<file path="src/rtl/hilo_div_controller.sv">
// HI/LO register pair with a multi-cycle unsigned restoring divider (DIVU) and MFHI/MFLO/MTHI/MTLO access.
// Optional feature macro: DIV_EARLY_OUT_EN (dividend < nonzero divisor finishes at the accept edge).
module hilo_div_controller #(
  parameter int WIDTH = 32,
  parameter int CNT_W = 6
) (
  input  logic             clk,
  input  logic             reset,
  input  logic             start,
  input  logic [WIDTH-1:0] dataA,
  input  logic [WIDTH-1:0] dataB,
  input  logic             mf_req,
  input  logic             mt_we,
  input  logic             hl_sel,
  input  logic [WIDTH-1:0] mt_data,
  output logic [WIDTH-1:0] rd_data,
  output logic             busy,
  output logic             stall_req,
  output logic             done,
  output logic             dz_flag
);

  typedef enum logic [1:0] {
    IDLE = 2'd0,
    RUN  = 2'd1,
    DONE = 2'd2
  } state_e;

  localparam logic [CNT_W-1:0] LastCnt = CNT_W'(WIDTH - 1);

  state_e           state_q, state_d;
  logic [WIDTH-1:0] hi_q, hi_d;
  logic [WIDTH-1:0] lo_q, lo_d;
  logic [WIDTH-1:0] rem_q, rem_d;
  logic [WIDTH-1:0] quo_q, quo_d;
  logic [WIDTH-1:0] div_q, div_d;
  logic [CNT_W-1:0] cnt_q, cnt_d;
  logic             dz_q, dz_d;

  logic [WIDTH:0]   trial;
  logic [WIDTH-1:0] diffLow;
  logic             fits;
  logic [WIDTH-1:0] remNext;
  logic [WIDTH-1:0] quoNext;
  logic             earlyOut;

  // The remainder is always below the divisor, so a successful subtract fits in WIDTH bits.
  always_comb begin
    trial   = {rem_q, quo_q[WIDTH-1]};
    fits    = (trial >= {1'b0, div_q});
    diffLow = trial[WIDTH-1:0] - div_q;
    remNext = fits ? diffLow : trial[WIDTH-1:0];
    quoNext = {quo_q[WIDTH-2:0], fits};
  end

  always_comb begin
`ifdef DIV_EARLY_OUT_EN
    earlyOut = (dataB != '0) && (dataA < dataB);
`else
    earlyOut = 1'b0;
`endif
  end

  always_comb begin
    state_d   = state_q;
    hi_d      = hi_q;
    lo_d      = lo_q;
    rem_d     = rem_q;
    quo_d     = quo_q;
    div_d     = div_q;
    cnt_d     = cnt_q;
    dz_d      = dz_q;
    busy      = (state_q == RUN);
    done      = (state_q == DONE);
    stall_req = busy & (start | mf_req | mt_we);

    unique case (state_q)
      IDLE, DONE: begin
        state_d = IDLE;
        if (mt_we) begin
          if (hl_sel) hi_d = mt_data;
          else        lo_d = mt_data;
        end
        // A divide result written at this edge takes priority over a same-cycle move-to.
        if (start) begin
          div_d   = dataB;
          quo_d   = dataA;
          rem_d   = '0;
          cnt_d   = '0;
          dz_d    = (dataB == '0);
          state_d = RUN;
          if (earlyOut) begin
            hi_d    = dataA;
            lo_d    = '0;
            state_d = DONE;
          end
        end
      end
      RUN: begin
        rem_d = remNext;
        quo_d = quoNext;
        cnt_d = cnt_q + CNT_W'(1);
        if (cnt_q == LastCnt) begin
          lo_d    = quoNext;
          hi_d    = remNext;
          state_d = DONE;
        end
      end
      default: state_d = IDLE;
    endcase
  end

  always_ff @(posedge clk) begin
    if (reset) begin
      state_q <= IDLE;
      hi_q    <= '0;
      lo_q    <= '0;
      rem_q   <= '0;
      quo_q   <= '0;
      div_q   <= '0;
      cnt_q   <= '0;
      dz_q    <= 1'b0;
    end else begin
      state_q <= state_d;
      hi_q    <= hi_d;
      lo_q    <= lo_d;
      rem_q   <= rem_d;
      quo_q   <= quo_d;
      div_q   <= div_d;
      cnt_q   <= cnt_d;
      dz_q    <= dz_d;
    end
  end

  assign rd_data = hl_sel ? hi_q : lo_q;
  assign dz_flag = dz_q;

endmodule

</file>
<file path="config.mk">
export PLATFORM = ihp-sg13g2
export DESIGN_NAME = hilo_div_controller
export DESIGN_NICKNAME = d
export VERILOG_FILES = /design/src/rtl/hilo_div_controller.sv
export SDC_FILE = /design/constraint.sdc
export NUM_CORES = 1
export LEC_CHECK = 0
export BUFFER_PORTS_ARGS = -buffer_cell sg13g2_buf_2
export CAP_MARGIN = 10
export CORE_AREA = 20 20 189 276
export CTS_CLUSTER_SIZE = 7
export DETAILED_ROUTE_END_ITERATION = 12
export DIE_AREA = 0 0 209 296
export GPL_TIMING_DRIVEN = 0
export HOLD_SLACK_MARGIN = 0.03
export PLACE_DENSITY = 0.67
export SETUP_SLACK_MARGIN = 0.3
export SLEW_MARGIN = 20
export SYNTH_ARGS = -nofsm -noshare
export SYNTH_HDL_FRONTEND = slang
export SYNTH_SLANG_ARGS = --single-unit
</file>
<file path="constraint.sdc">
create_clock -name clk -period 1.7 [get_ports clk]
set_input_delay 0.085 -clock clk [delete_from_list [all_inputs] [get_ports clk]]
set_output_delay 0.085 -clock clk [all_outputs]
set_load 0.05 [all_outputs]
</file>
Word-level counts from Yosys, hierarchy flattened
Cells that the tools add are included.
- output and inout port bits: 36
- logic and storage cells: 49
- bits of input ports: 102
- register bits after elaboration: 169
- $lt $le $gt $ge: 1
- reductions and logical operators: 8
- bitwise logic cells: 3
- add/sub/neg operators: 2
- multiplexer cells: 19
- eq/ne operators: 8
- operators with widths (kind ; count):
    32-bit 2-to-1 mux ; 10
    32-bit one-hot mux with 2 select lines ; 4
    33-bit by 32-bit >= comparator with 1-bit output ; 1
    32-bit zero test ; 1
    32-bit subtractor ; 1
    6-bit one-hot mux with 2 select lines ; 1
    2-bit != test, second input constant ; 4
    4-bit AND reduction ; 2
    6-bit by 1-bit adder with 6-bit output, second input constant ; 1
    6-bit by 5-bit equality test with 1-bit output, second input constant ; 1
    6-bit 2-to-1 mux ; 1
    2-bit one-hot mux with 2 select lines ; 1
    2-bit AND reduction ; 2
    2-bit by 1-bit equality test with 1-bit output, second input constant ; 1
    2-bit equality test, second input constant ; 1
    2-bit zero test ; 1
    2-bit 2-to-1 mux ; 1
    2-bit by 1-bit != test with 1-bit output, second input constant ; 1
    1-bit OR ; 2
    2-bit nonzero test ; 1
    2-bit OR reduction ; 1
    1-bit AND ; 1
    1-bit 2-to-1 mux ; 1

Longest topological paths before layout
Gate-level depths: netlist (run 1).
- word-level depth: 4
- gate-level depth with buffers: 15
- gate-level depth less buffers: 11

Worst setup path before layout (run 1)
No wires, ideal clock.
- path type: register to register
- start point: register rem_q[15]
- end point: register hi_q[19]
- data required time: 1574 ps
- buffers on the path: 2
- data arrival time: 1715 ps
- library setup time: 126 ps
- clock period less this slack: 1841 ps
- cell stages (with the launch flop): 14
- slack: -141 ps
- cell sequence: dfrbpq_1 -> buf_8 -> xnor2_1 -> nand4_1 -> nor4_2 -> nand4_1 -> nand3_1 -> a21o_1 -> buf_1 -> nand3_1 -> and4_1 -> nor3_1 -> mux2_1 -> o21ai_1
- cells in the longest elaborated chain, start to end: 4
- elaborated cells on any way between the ends: 5
- those cells by class: add/sub: 1; order compare: 1; mux: 3
- ends and longest elaborated chain (element ; line ; source):
    start: declaration ; 34 ; logic [WIDTH-1:0] rem_q, rem_d;
    start signal: assignment ; 127 ; rem_q <= rem_d;
    32-bit subtractor / 33-bit by 32-bit >= comparator with 1-bit output (equally long branches) ; 51, 50 ;
    32-bit 2-to-1 mux * ; 52 ; remNext = fits ? diffLow : trial[WIDTH-1:0];
    32-bit 2-to-1 mux * ; 103 ; if (cnt_q == LastCnt) begin
    32-bit one-hot mux with 2 select lines * ; 77 ; unique case (state_q)
    end signal: assignment ; 125 ; hi_q <= hi_d;
    end: declaration ; 32 ; logic [WIDTH-1:0] hi_q, hi_d;
Mark *: on every way between the ends. The rest lies on a longest branch, timed or not. The select of a mux whose other input is x is not followed.
A chain may end at the register's enable or synchronous reset.

Final worst setup path (run 1)
- start point: register rem_q[5]
- end point: register hi_q[19]
The elaborated chain is that of the path after synthesis.

==> flow_summary.json, run 1 <==
{
  "syn-instance-count": 1334,
  "metal4_wirelength_mm": 6.34,
  "path_delay_family": "buffers and inverters",
  "antenna_cells": 0,
  "place.gp.congestion": 0.525,
  "htree_levels": 5,
  "maxClockFrequency_mhz": 406,
  "path_clk_slew_ns": 0.03,
  "cp-start-kind": "flop",
  "endpoint_kind": "flop",
  "finalHoldViolCount": 0,
  "maxCapViolations": 0,
  "p_per_area_mw_per_mm2": 591,
  "die_x_um": 209,
  "cp_data_arrival_time_ns": 2.70,
  "rr_endpoint": "hi_q[19]$_SDFFE_PP0P_",
  "min_from": "mt_data[0]",
  "r2r_slack_ns": -0.76,
  "grt_usage": 0.118,
  "die_h_um": 296,
  "crit_start": "rem_q[5]$_SDFFE_PP0P_",
  "viasPerCell": 6.05,
  "hold_class": "input pin to flop",
  "violations": "fanout limit, setup timing",
  "core_area_mm2": 0.0427,
  "crit_cells": 22,
  "peakVddDrop_uv": 26800,
  "cp_cell_sequence": "buf_8 -> nor2b_2 -> a221oi_1 -> buf_2 -> a221oi_1 -> o21ai_1 -> buf_1 -> buf_1 -> buf_1 -> buf_1 -> buf_1 -> buf_1 -> buf_1 -> buf_1 -> and3_1 -> buf_8 -> nand2_2 -> a21oi_2 -> nor3_2 -> nor3_2 -> mux2_1 -> o21ai_1",
  "finalWorstSetupSlack_ns": -0.761,
  "r2r_cells": 22,
  "setup_viol": 67,
  "dp_hpwl_mm": 41.9,
  "routed-wl-metal3_mm": 21.6,
  "synth_top_area_cell": "dfrbpq_1",
  "drive_gt1_frac": 0.251,
  "synth-seq-area-share": 0.435,
  "io_buffers": 136,
  "crit_path_max_fanout": 4,
  "place_inst": 1716,
  "status": "finished, violations left",
  "place_ws_ns": -1.02,
  "fin_crit_sh": 1.45,
  "antenna_found_initial": 0,
  "leakage_nw": 1130,
  "tightest_slew_ns": 0.306,
  "min_period_ns": 2.46,
  "cts_buffers": 49,
  "ys_ff_latch": 169,
  "crit_path_max_incr_delay_ns": 0.21,
  "yosysMostFrequentCell": "nand2_1",
  "overflow": 0,
  "clk_latency_ns": 0.38,
  "initial_core_util": 0.446,
  "synth_top_cell_area_share": 0.435,
  "post-route-drc-count": 0,
  "ant_nets": 0,
  "wirelength_mm": 57.7,
  "grt_max_degree": 17,
  "drv_fanout": 1,
  "synth_top_cells_by_area": "dfrbpq_1, a21oi_1, nand2_1",
  "fin_setup_tns_ns": -39.50,
  "drt_iter0_markers": 754,
  "rsz0062_at_grt": "true",
  "fp-row-count": 67,
  "fin_util": 0.670,
  "grt_pass1_wl_mm": 82.9,
  "vias": 11824,
  "num_io_pins": 138,
  "ys_types": 34,
  "yosysWarningCount": 1,
  "wl_per_cell_um": 29.5,
  "finClkSkew_ns": 0.00759,
  "syn2layout_area_growth_pct": 50.3,
  "cts_sinks": 169,
  "cts_tree": "built",
  "synth_ff_type": "dfrbpq_1",
  "metal2Wirelength_mm": 29.8,
  "ys_top_cells_by_count": "nand2_1, a21oi_1, dfrbpq_1",
  "cp_common_cell": "buf_1",
  "tap_cells": 0,
  "crit_path_end": "hi_q[19]$_SDFFE_PP0P_",
  "reg2reg_from": "rem_q[5]$_SDFFE_PP0P_",
  "path_class": "flop to flop",
  "drt_pass1_iterations": 4,
  "slew_headroom": 0.878,
  "final_cells": 1954,
  "synth_area_mm2": 0.0190,
  "cp_slowest_cell": "mux2_1",
  "clockRootBuffer": "buf_8",
  "critPathRequiredTime_ns": 1.94,
  "final_nets": 2049,
  "grt_pass1_vias": 11300,
  "timing.hold.ws_ns": 0.0736,
  "avgSynthCellArea_um2": 14.3,
  "drv_slew": 0,
  "dieArea_mm2": 0.0619,
  "clk_path_buf_depth": 3,
  "path_buf_inv": 11
}
## area by class of cell
class / instances / area (um2)
tie: 169 / 1230
timing repair buffer: 394 / 5350
multi-input combinational: 1001 / 10300
inverter: 35 / 221
clock inverter: 9 / 49.0
buffer: 128 / 1650
fill: 2008 / 14100
clock buffer: 49 / 1500
sequential: 169 / 8290
## worst reg2reg max path, stage by stage (launching register included)
cell	delay, ns
dfrbpq_1	0.18
buf_8	0.08
nor2b_2	0.08
a221oi_1	0.14
buf_2	0.12
a221oi_1	0.08
o21ai_1	0.15
buf_1	0.10
buf_1	0.07
buf_1	0.07
buf_1	0.07
buf_1	0.07
buf_1	0.07
buf_1	0.07
buf_1	0.07
and3_1	0.12
buf_8	0.08
nand2_2	0.07
a21oi_2	0.11
nor3_2	0.07
nor3_2	0.14
mux2_1	0.21
o21ai_1	0.11
## routing by layer
metal,global-route usage,part of all wire,up-vias
Metal1,-,-,5738
Metal2,0.320,0.52,5467
Metal3,0.157,0.37,613
Metal4,0.0181,0.11,6
Metal5,0,0.000052,-
## through the flow
step | area [um2] | power, mW
floorplan | 20300 | 8.77
global placement | 21500 | 9.67
detailed placement | 22100 | 9.87
CTS | 27600 | 16.1
global route | 28600 | 17.5
finish | 28600 | 16.9
## state kept, by name (all words and copies together) (netlist names)
| register | flops |
|---|---|
| state_q | 2 |
| lo_q | 32 |
| hi_q | 32 |
| dz_flag | 1 |
| quo_q | 32 |
| div_q | 32 |
| rem_q | 32 |
| cnt_q | 6 |
## where the power goes
| group | total [mW] | internal [mW] | switching, mW |
|---|---|---|---|
| Combinational | 6.73 | 3.68 | 3.05 |
| Sequential | 5.96 | 5.83 | 0.132 |
| Clock | 4.20 | 2.81 | 1.39 |
## logic make-up after synthesis
kind of cell           after synthesis  synth area share
buffers and inverters              163            0.0649
XOR/XNOR                            51            0.0389
multiplexers                        40            0.0381
AND/OR/NAND/NOR                    537             0.232
flip-flops                         169             0.435
AO/OA/AOI/OAI                      373             0.190
other                                1          0.000381
## how the worst min path moves through the flow
stage | endpoint | slack [ns] | cells after the start
floorplan | div_q[0]$_SDFFE_PP0P_ | 0.19 | 2
global placement | div_q[7]$_SDFFE_PP0P_ | 0.27 | 3
detailed placement | div_q[20]$_SDFFE_PP0P_ | 0.26 | 3
CTS | lo_q[0]$_SDFFE_PP0P_ | 0.05 | 5
global route | lo_q[0]$_SDFFE_PP0P_ | 0.06 | 5
finish | lo_q[0]$_SDFFE_PP0P_ | 0.07 | 5
## placed cells by master (no fill, tap or decap), drive strengths merged
cell type and instances:
tiehi 169, nand2b 36, o21ai 78, or4 1, nand3 22, nor2b 34
dlygate4sd3 96, nor3 18, a221oi 16, xor2 12, buf 475, or2 12
and2 30, nand2 248, and4 1, nor4 14, mux2 40, dfrbpq 169
nand3b 3, or3 9, inv 44, nor2 85, and3 6, nand4 18
a22oi 39, a21o 21, a21oi 219, xnor2 39
## timing repair
action,in CTS,in global routing
hold buffers,96,0
pin swaps,61,42
endpoints found under the hold margin,125,0
endpoints found under the setup margin,163,159
gates resized for setup,281,136
setup buffers,69,15
No activity file was read; power rests on OpenSTA's default activity.
==> inputs of run 2 (changes only) <==
ABC_AREA = 1   (was unset)
CORE_AREA = 20 20 184 268   (was 20 20 189 276)
DIE_AREA = 0 0 204 288   (was 0 0 209 296)
PLACE_DENSITY = 0.68   (was 0.67)
==> flow_summary.json, run 2 <==
{
  "status": "finished, violations left",
  "p_per_area_mw_per_mm2": 533,
  "tightest_slew_ns": 0.422,
  "total_power_mw": 14.9,
  "p_int_mw": 11.0,
  "die_h_um": 288,
  "final_cells": 1963,
  "endpoint_kind": "flop",
  "avgSynthCellArea_um2": 15.4,
  "drv_slew": 0,
  "mostFrequentLayoutCell": "buf_1",
  "initial_core_util": 0.450,
  "setup_viol": 66,
  "finalHoldViolCount": 0,
  "cp-start-kind": "flop",
  "synth_area_mm2": 0.0178,
  "clockRootBuffer": "buf_8",
  "ys_types": 32,
  "path_delay_family": "buffers and inverters",
  "place_ws_ns": -1.59,
  "ys_ff_latch": 169,
  "antenna_cells": 0,
  "fin_setup_tns_ns": -101.17,
  "timing.hold.ws_ns": 0.107,
  "path_class": "flop to flop",
  "antenna_found_initial": 0,
  "grt_pass1_vias": 10979,
  "synth-seq-area-share": 0.465,
  "finalWorstSetupSlack_ns": -1.93,
  "hold_class": "input pin to flop",
  "path_buf_inv": 25,
  "power.switching_mw": 3.84,
  "finalInstanceArea_mm2": 0.0279,
  "cts_tree": "built",
  "synth_top_cells_by_area": "dfrbpq_1, a21oi_1, o21ai_1",
  "final_nets": 2056,
  "slew_headroom": 0.832,
  "num_io_pins": 138,
  "place_area_mm2": 0.0208,
  "synth_ff_type": "dfrbpq_1",
  "power.share.sequential": 0.404,
  "grt_pass1_wl_mm": 80.1,
  "grt_max_degree": 17,
  "layout_common_cells": "buf_1, buf_2, tiehi",
  "ys_top_cells_by_count": "dfrbpq_1, a21oi_1, o21ai_1",
  "wl_per_cell_um": 29.2,
  "violations": "fanout limit, setup timing",
  "yosysMostFrequentCell": "dfrbpq_1",
  "leakage_nw": 1000,
  "maxCapViolations": 0,
  "htree_levels": 5,
  "critPathRequiredTime_ns": 1.95,
  "dieArea_mm2": 0.0588,
  "drive_gt1_frac": 0.269,
  "post-route-drc-count": 0,
  "crit_path_max_incr_delay_ns": 0.20,
  "fin_crit_sh": 2.14,
  "overflow": 0,
  "path_clk_slew_ns": 0.03,
  "cts_buffers": 49,
  "tap_cells": 0,
  "maxClockFrequency_mhz": 275,
  "clk_latency_ns": 0.38,
  "yosysWarningCount": 1,
  "fp-row-count": 64,
  "cp_slowest_cell": "dfrbpq_2",
  "viasPerCell": 5.96,
  "drv_fanout": 1,
  "cp_common_cell": "buf_1",
  "place.gp.congestion": 0.543,
  "dp_hpwl_mm": 36.5,
  "io_buffers": 135,
  "cts_sinks": 169,
  "power.share.switching": 0.258,
  "cp_data_arrival_time_ns": 3.88,
  "vias": 11700,
  "synth_top_cell_area_share": 0.465,
  "min_period_ns": 3.63,
  "p_clk_frac": 0.285,
  "finClkSkew_ns": 0.00941,
  "crit_path_max_fanout": 3,
  "nFillCells": 1706,
  "wirelength_mm": 57.2,
  "peakVddDrop_uv": 9830,
  "syn-instance-count": 1153,
  "ant_nets": 0,
  "grt_usage": 0.120,
  "p_comb_frac": 0.311,
  "synth_top_area_cell": "dfrbpq_1",
  "rsz0062_at_grt": "true",
  "drt_pass1_iterations": 5,
  "core_area_mm2": 0.0396,
  "die_x_um": 204,
  "drt_iter0_markers": 934,
  "syn2layout_area_growth_pct": 56.9,
  "fin_util": 0.706,
  "place_inst": 1524,
  "clk_path_buf_depth": 3
}
## run 2: final timing paths
check / start / end / slack [ns] / cells after the start
worst max-delay path: rem_q[0]$_SDFFE_PP0P_ / rem_q[11]$_SDFFE_PP0P_ / -1.93 / 41
worst min-delay path: reset / cnt_q[4]$_SDFFE_PP0P_ / 0.11 / 3
worst max register to register: rem_q[0]$_SDFFE_PP0P_ / rem_q[11]$_SDFFE_PP0P_ / -1.93 / 41
worst min register to register: div_q[24]$_SDFFE_PP0P_ / div_q[24]$_SDFFE_PP0P_ / 0.30 / 2
## run 2: per-layer routing
| metal | part of all wire | vias to the layer above | global-route usage | routed length [um] |
|---|---|---|---|---|
| Metal1 | - | 5481 | - | - |
| Metal2 | 0.51 | 5426 | 0.318 | 28900 |
| Metal3 | 0.35 | 766 | 0.150 | 20100 |
| Metal4 | 0.14 | 27 | 0.0331 | 8160 |
| Metal5 | 0.0016 | - | 0 | 93 |
## run 2: worst min-delay path: stages
cell and delay, ns:
buf_16 0.05, buf_1 0.21, nor3_1 0.10
## run 2: timing repair
| action | 4_1_cts | 5_1_grt |
|---|---|---|
| gates resized for setup | 134 | 160 |
| pin swaps | 42 | 61 |
| setup buffers | 233 | 49 |
| endpoints found under the setup margin | 158 | 158 |
| endpoints found under the hold margin | 123 | 1 |
| hold buffers | 96 | 1 |
## run 2: power groups by stage
stage | Sequential [mW] | Clock (mW) | Combinational (mW)
after floorplan | 6.00 | 0 | 1.81
after global placement | 6.03 | 0 | 2.38
after detailed placement | 6.04 | 0 | 2.51
after CTS | 6.00 | 4.24 | 3.73
after global routing | 6.03 | 4.42 | 4.87
final | 6.01 | 4.25 | 4.63
## run 2: layout make-up
cell class / count / area (um2) / area share
Clock buffer: 51 / 1520 / 0.0544
Sequential cell: 169 / 8290 / 0.297
Tie cell: 169 / 1230 / 0.0439
Buffer: 81 / 1320 / 0.0473
Timing Repair Buffer: 582 / 6450 / 0.231
Inverter: 72 / 486 / 0.0174
Clock inverter: 9 / 49.0 / 0.00175
Multi-Input combinational cell: 830 / 8590 / 0.308
## run 2: cell families (layout without fill, tap and decap cells)
group	after synthesis	in the layout	share of synthesized area
AND/OR/NAND/NOR	434	434	0.207
AO/OA/AOI/OAI	336	336	0.191
flip-flops	169	169	0.465
buffers and inverters	153	795	0.0814
multiplexers	31	31	0.0316
XOR/XNOR	29	29	0.0236
other	1	169	0.000407
==> inputs of run 3 (changes only) <==
PLACE_DENSITY = unset   (was 0.68)
PLACE_DENSITY_LB_ADDON = 0.05   (was unset)
==> flow_summary.json, run 3 (synthesis gave the netlist of run 2 again) <==
{
  "status": "finished, violations left",
  "violations": "fanout limit, setup timing",
  "rsz0062_at_grt": "true",
  "wirelength_mm": 49.2,
  "routed-wl-metal3_mm": 19.3,
  "leakage_nw": 1050,
  "place_inst": 1524,
  "htree_levels": 5,
  "clockRootBuffer": "buf_8",
  "place_ws_ns": -1.65,
  "syn2layout_area_growth_pct": 47.5,
  "fin_crit_sh": 1.83,
  "antenna_found_initial": 0,
  "die_h_um": 288,
  "finClkSkew_ns": 0.00921,
  "drv_fanout": 1,
  "cts_sinks": 169,
  "place.gp.congestion": 0.537,
  "clk_path_buf_depth": 3,
  "layout_common_cells": "buf_1, tiehi, dfrbpq_1",
  "final_cells": 1790,
  "grt_pass1_wl_mm": 69.8,
  "drt_iter0_markers": 661,
  "multiInputGateArea_mm2": 0.00841,
  "cp_slowest_cell": "dfrbpq_2",
  "setup_viol": 66,
  "timing.hold.ws_ns": 0.0498,
  "r2r_cells": 38,
  "regArea_mm2": 0.00829,
  "grt_max_degree": 17,
  "hold_depth": 4,
  "maxClockFrequency_mhz": 322,
  "antenna_cells": 0,
  "cts_buffers": 49,
  "clk_latency_ns": 0.38,
  "crit_path_max_fanout": 3,
  "critPathRequiredTime_ns": 1.94,
  "num_io_pins": 138,
  "viasPerCell": 5.56,
  "fp-row-count": 64,
  "initial_core_util": 0.450,
  "slew_headroom": 0.846,
  "post-route-drc-count": 0,
  "maxCapViolations": 0,
  "finalHoldViolCount": 0,
  "path_class": "flop to flop",
  "drt_pass1_iterations": 5,
  "hold_class": "input pin to flop",
  "cp_common_cell": "buf_1",
  "endpoint_kind": "flop",
  "tap_cells": 0,
  "total_power_mw": 13.8,
  "final_nets": 1884,
  "cp_data_arrival_time_ns": 3.35,
  "place_area_mm2": 0.0208,
  "peakVddDrop_uv": 7170,
  "path_clk_slew_ns": 0.03,
  "wl_per_cell_um": 27.5,
  "holdPathEnd": "hi_q[31]$_SDFFE_PP0P_",
  "drv_slew": 0,
  "min_from": "mt_data[31]",
  "nFillCells": 1970,
  "cp-start-kind": "flop",
  "reg2reg_from": "rem_q[1]$_SDFFE_PP0P_",
  "overflow": 0,
  "mostFrequentLayoutCell": "buf_1",
  "p_per_area_mw_per_mm2": 524,
  "rr_endpoint": "rem_q[4]$_SDFFE_PP0P_",
  "min_period_ns": 3.11,
  "vias": 9959,
  "grt_pass1_vias": 9915,
  "die_x_um": 204,
  "tightest_slew_ns": 0.387,
  "r2r_slack_ns": -1.41,
  "crit_path_max_incr_delay_ns": 0.19,
  "metal2Wirelength_mm": 27.2,
  "grt_usage": 0.105,
  "io_buffers": 135,
  "dp_hpwl_mm": 37.1,
  "core_area_mm2": 0.0396,
  "cts_tree": "built",
  "ant_nets": 0,
  "finalInstanceArea_mm2": 0.0263,
  "finalWorstSetupSlack_ns": -1.41,
  "metal4_wirelength_mm": 2.69,
  "dieArea_mm2": 0.0588,
  "drive_gt1_frac": 0.245
}
## run 3: stage by stage
stage | utilization | setup TNS, ns
2_1_floorplan | - | -53.54
3_3_place_gp | 0.512 | -78.66
3_5_place_dp | 0.525 | -105.03
4_1_cts | 0.622 | -80.88
5_1_grt | 0.663 | -102.29
6_report | 0.663 | -82.67
## run 3: critical path: cells and delay by family, from the launching register on
kind / cells / cell delay [ns]
flip-flops: 1 / 0.19
XOR/XNOR: 1 / 0.11
AO/OA/AOI/OAI: 3 / 0.24
AND/OR/NAND/NOR: 5 / 0.39
buffers and inverters: 29 / 2.02
## run 3: power by group
group          internal (mW)  switching (mW)
Combinational           1.77            1.78
Sequential              5.85           0.151
Clock                   2.81            1.39
## run 3: worst max-delay path by stage
stage	start	to	slack, ns
floorplan	quo_q[31]$_SDFFE_PP0P_	rem_q[31]$_SDFFE_PP0P_	-0.82
global placement	quo_q[31]$_SDFFE_PP0P_	rem_q[6]$_SDFFE_PP0P_	-1.25
detailed placement	div_q[0]$_SDFFE_PP0P_	rem_q[6]$_SDFFE_PP0P_	-1.65
CTS	rem_q[0]$_SDFFE_PP0P_	hi_q[17]$_SDFFE_PP0P_	-1.31
global route	rem_q[1]$_SDFFE_PP0P_	hi_q[27]$_SDFFE_PP0P_	-1.63
finish	rem_q[1]$_SDFFE_PP0P_	rem_q[4]$_SDFFE_PP0P_	-1.41
## run 3: layout make-up
class | count | area share
clock buffer | 50 | 0.0575
inverter | 72 | 0.0177
buffer | 81 | 0.0483
clock inverter | 9 | 0.00187
timing repair buffer | 410 | 0.192
multi-input combinational | 830 | 0.320
tie | 169 | 0.0467
sequential | 169 | 0.316
## run 3: what timing repair did
action                                  4_1_cts  5_1_grt
pin swaps                                    20       37
endpoints found under the hold margin       123        0
endpoints found under the setup margin      156      155
gates resized for setup                     105      101
gates cloned                                  0        0
hold buffers                                 96        0
setup buffers                                17       94
## run 3: metal layers
metal	vias to the layer above	track usage	share of wire
Metal1	5137	-	-
Metal2	4505	0.281	0.55
Metal3	317	0.151	0.39
Metal4	0	0.00384	0.055
Metal5	-	0	0
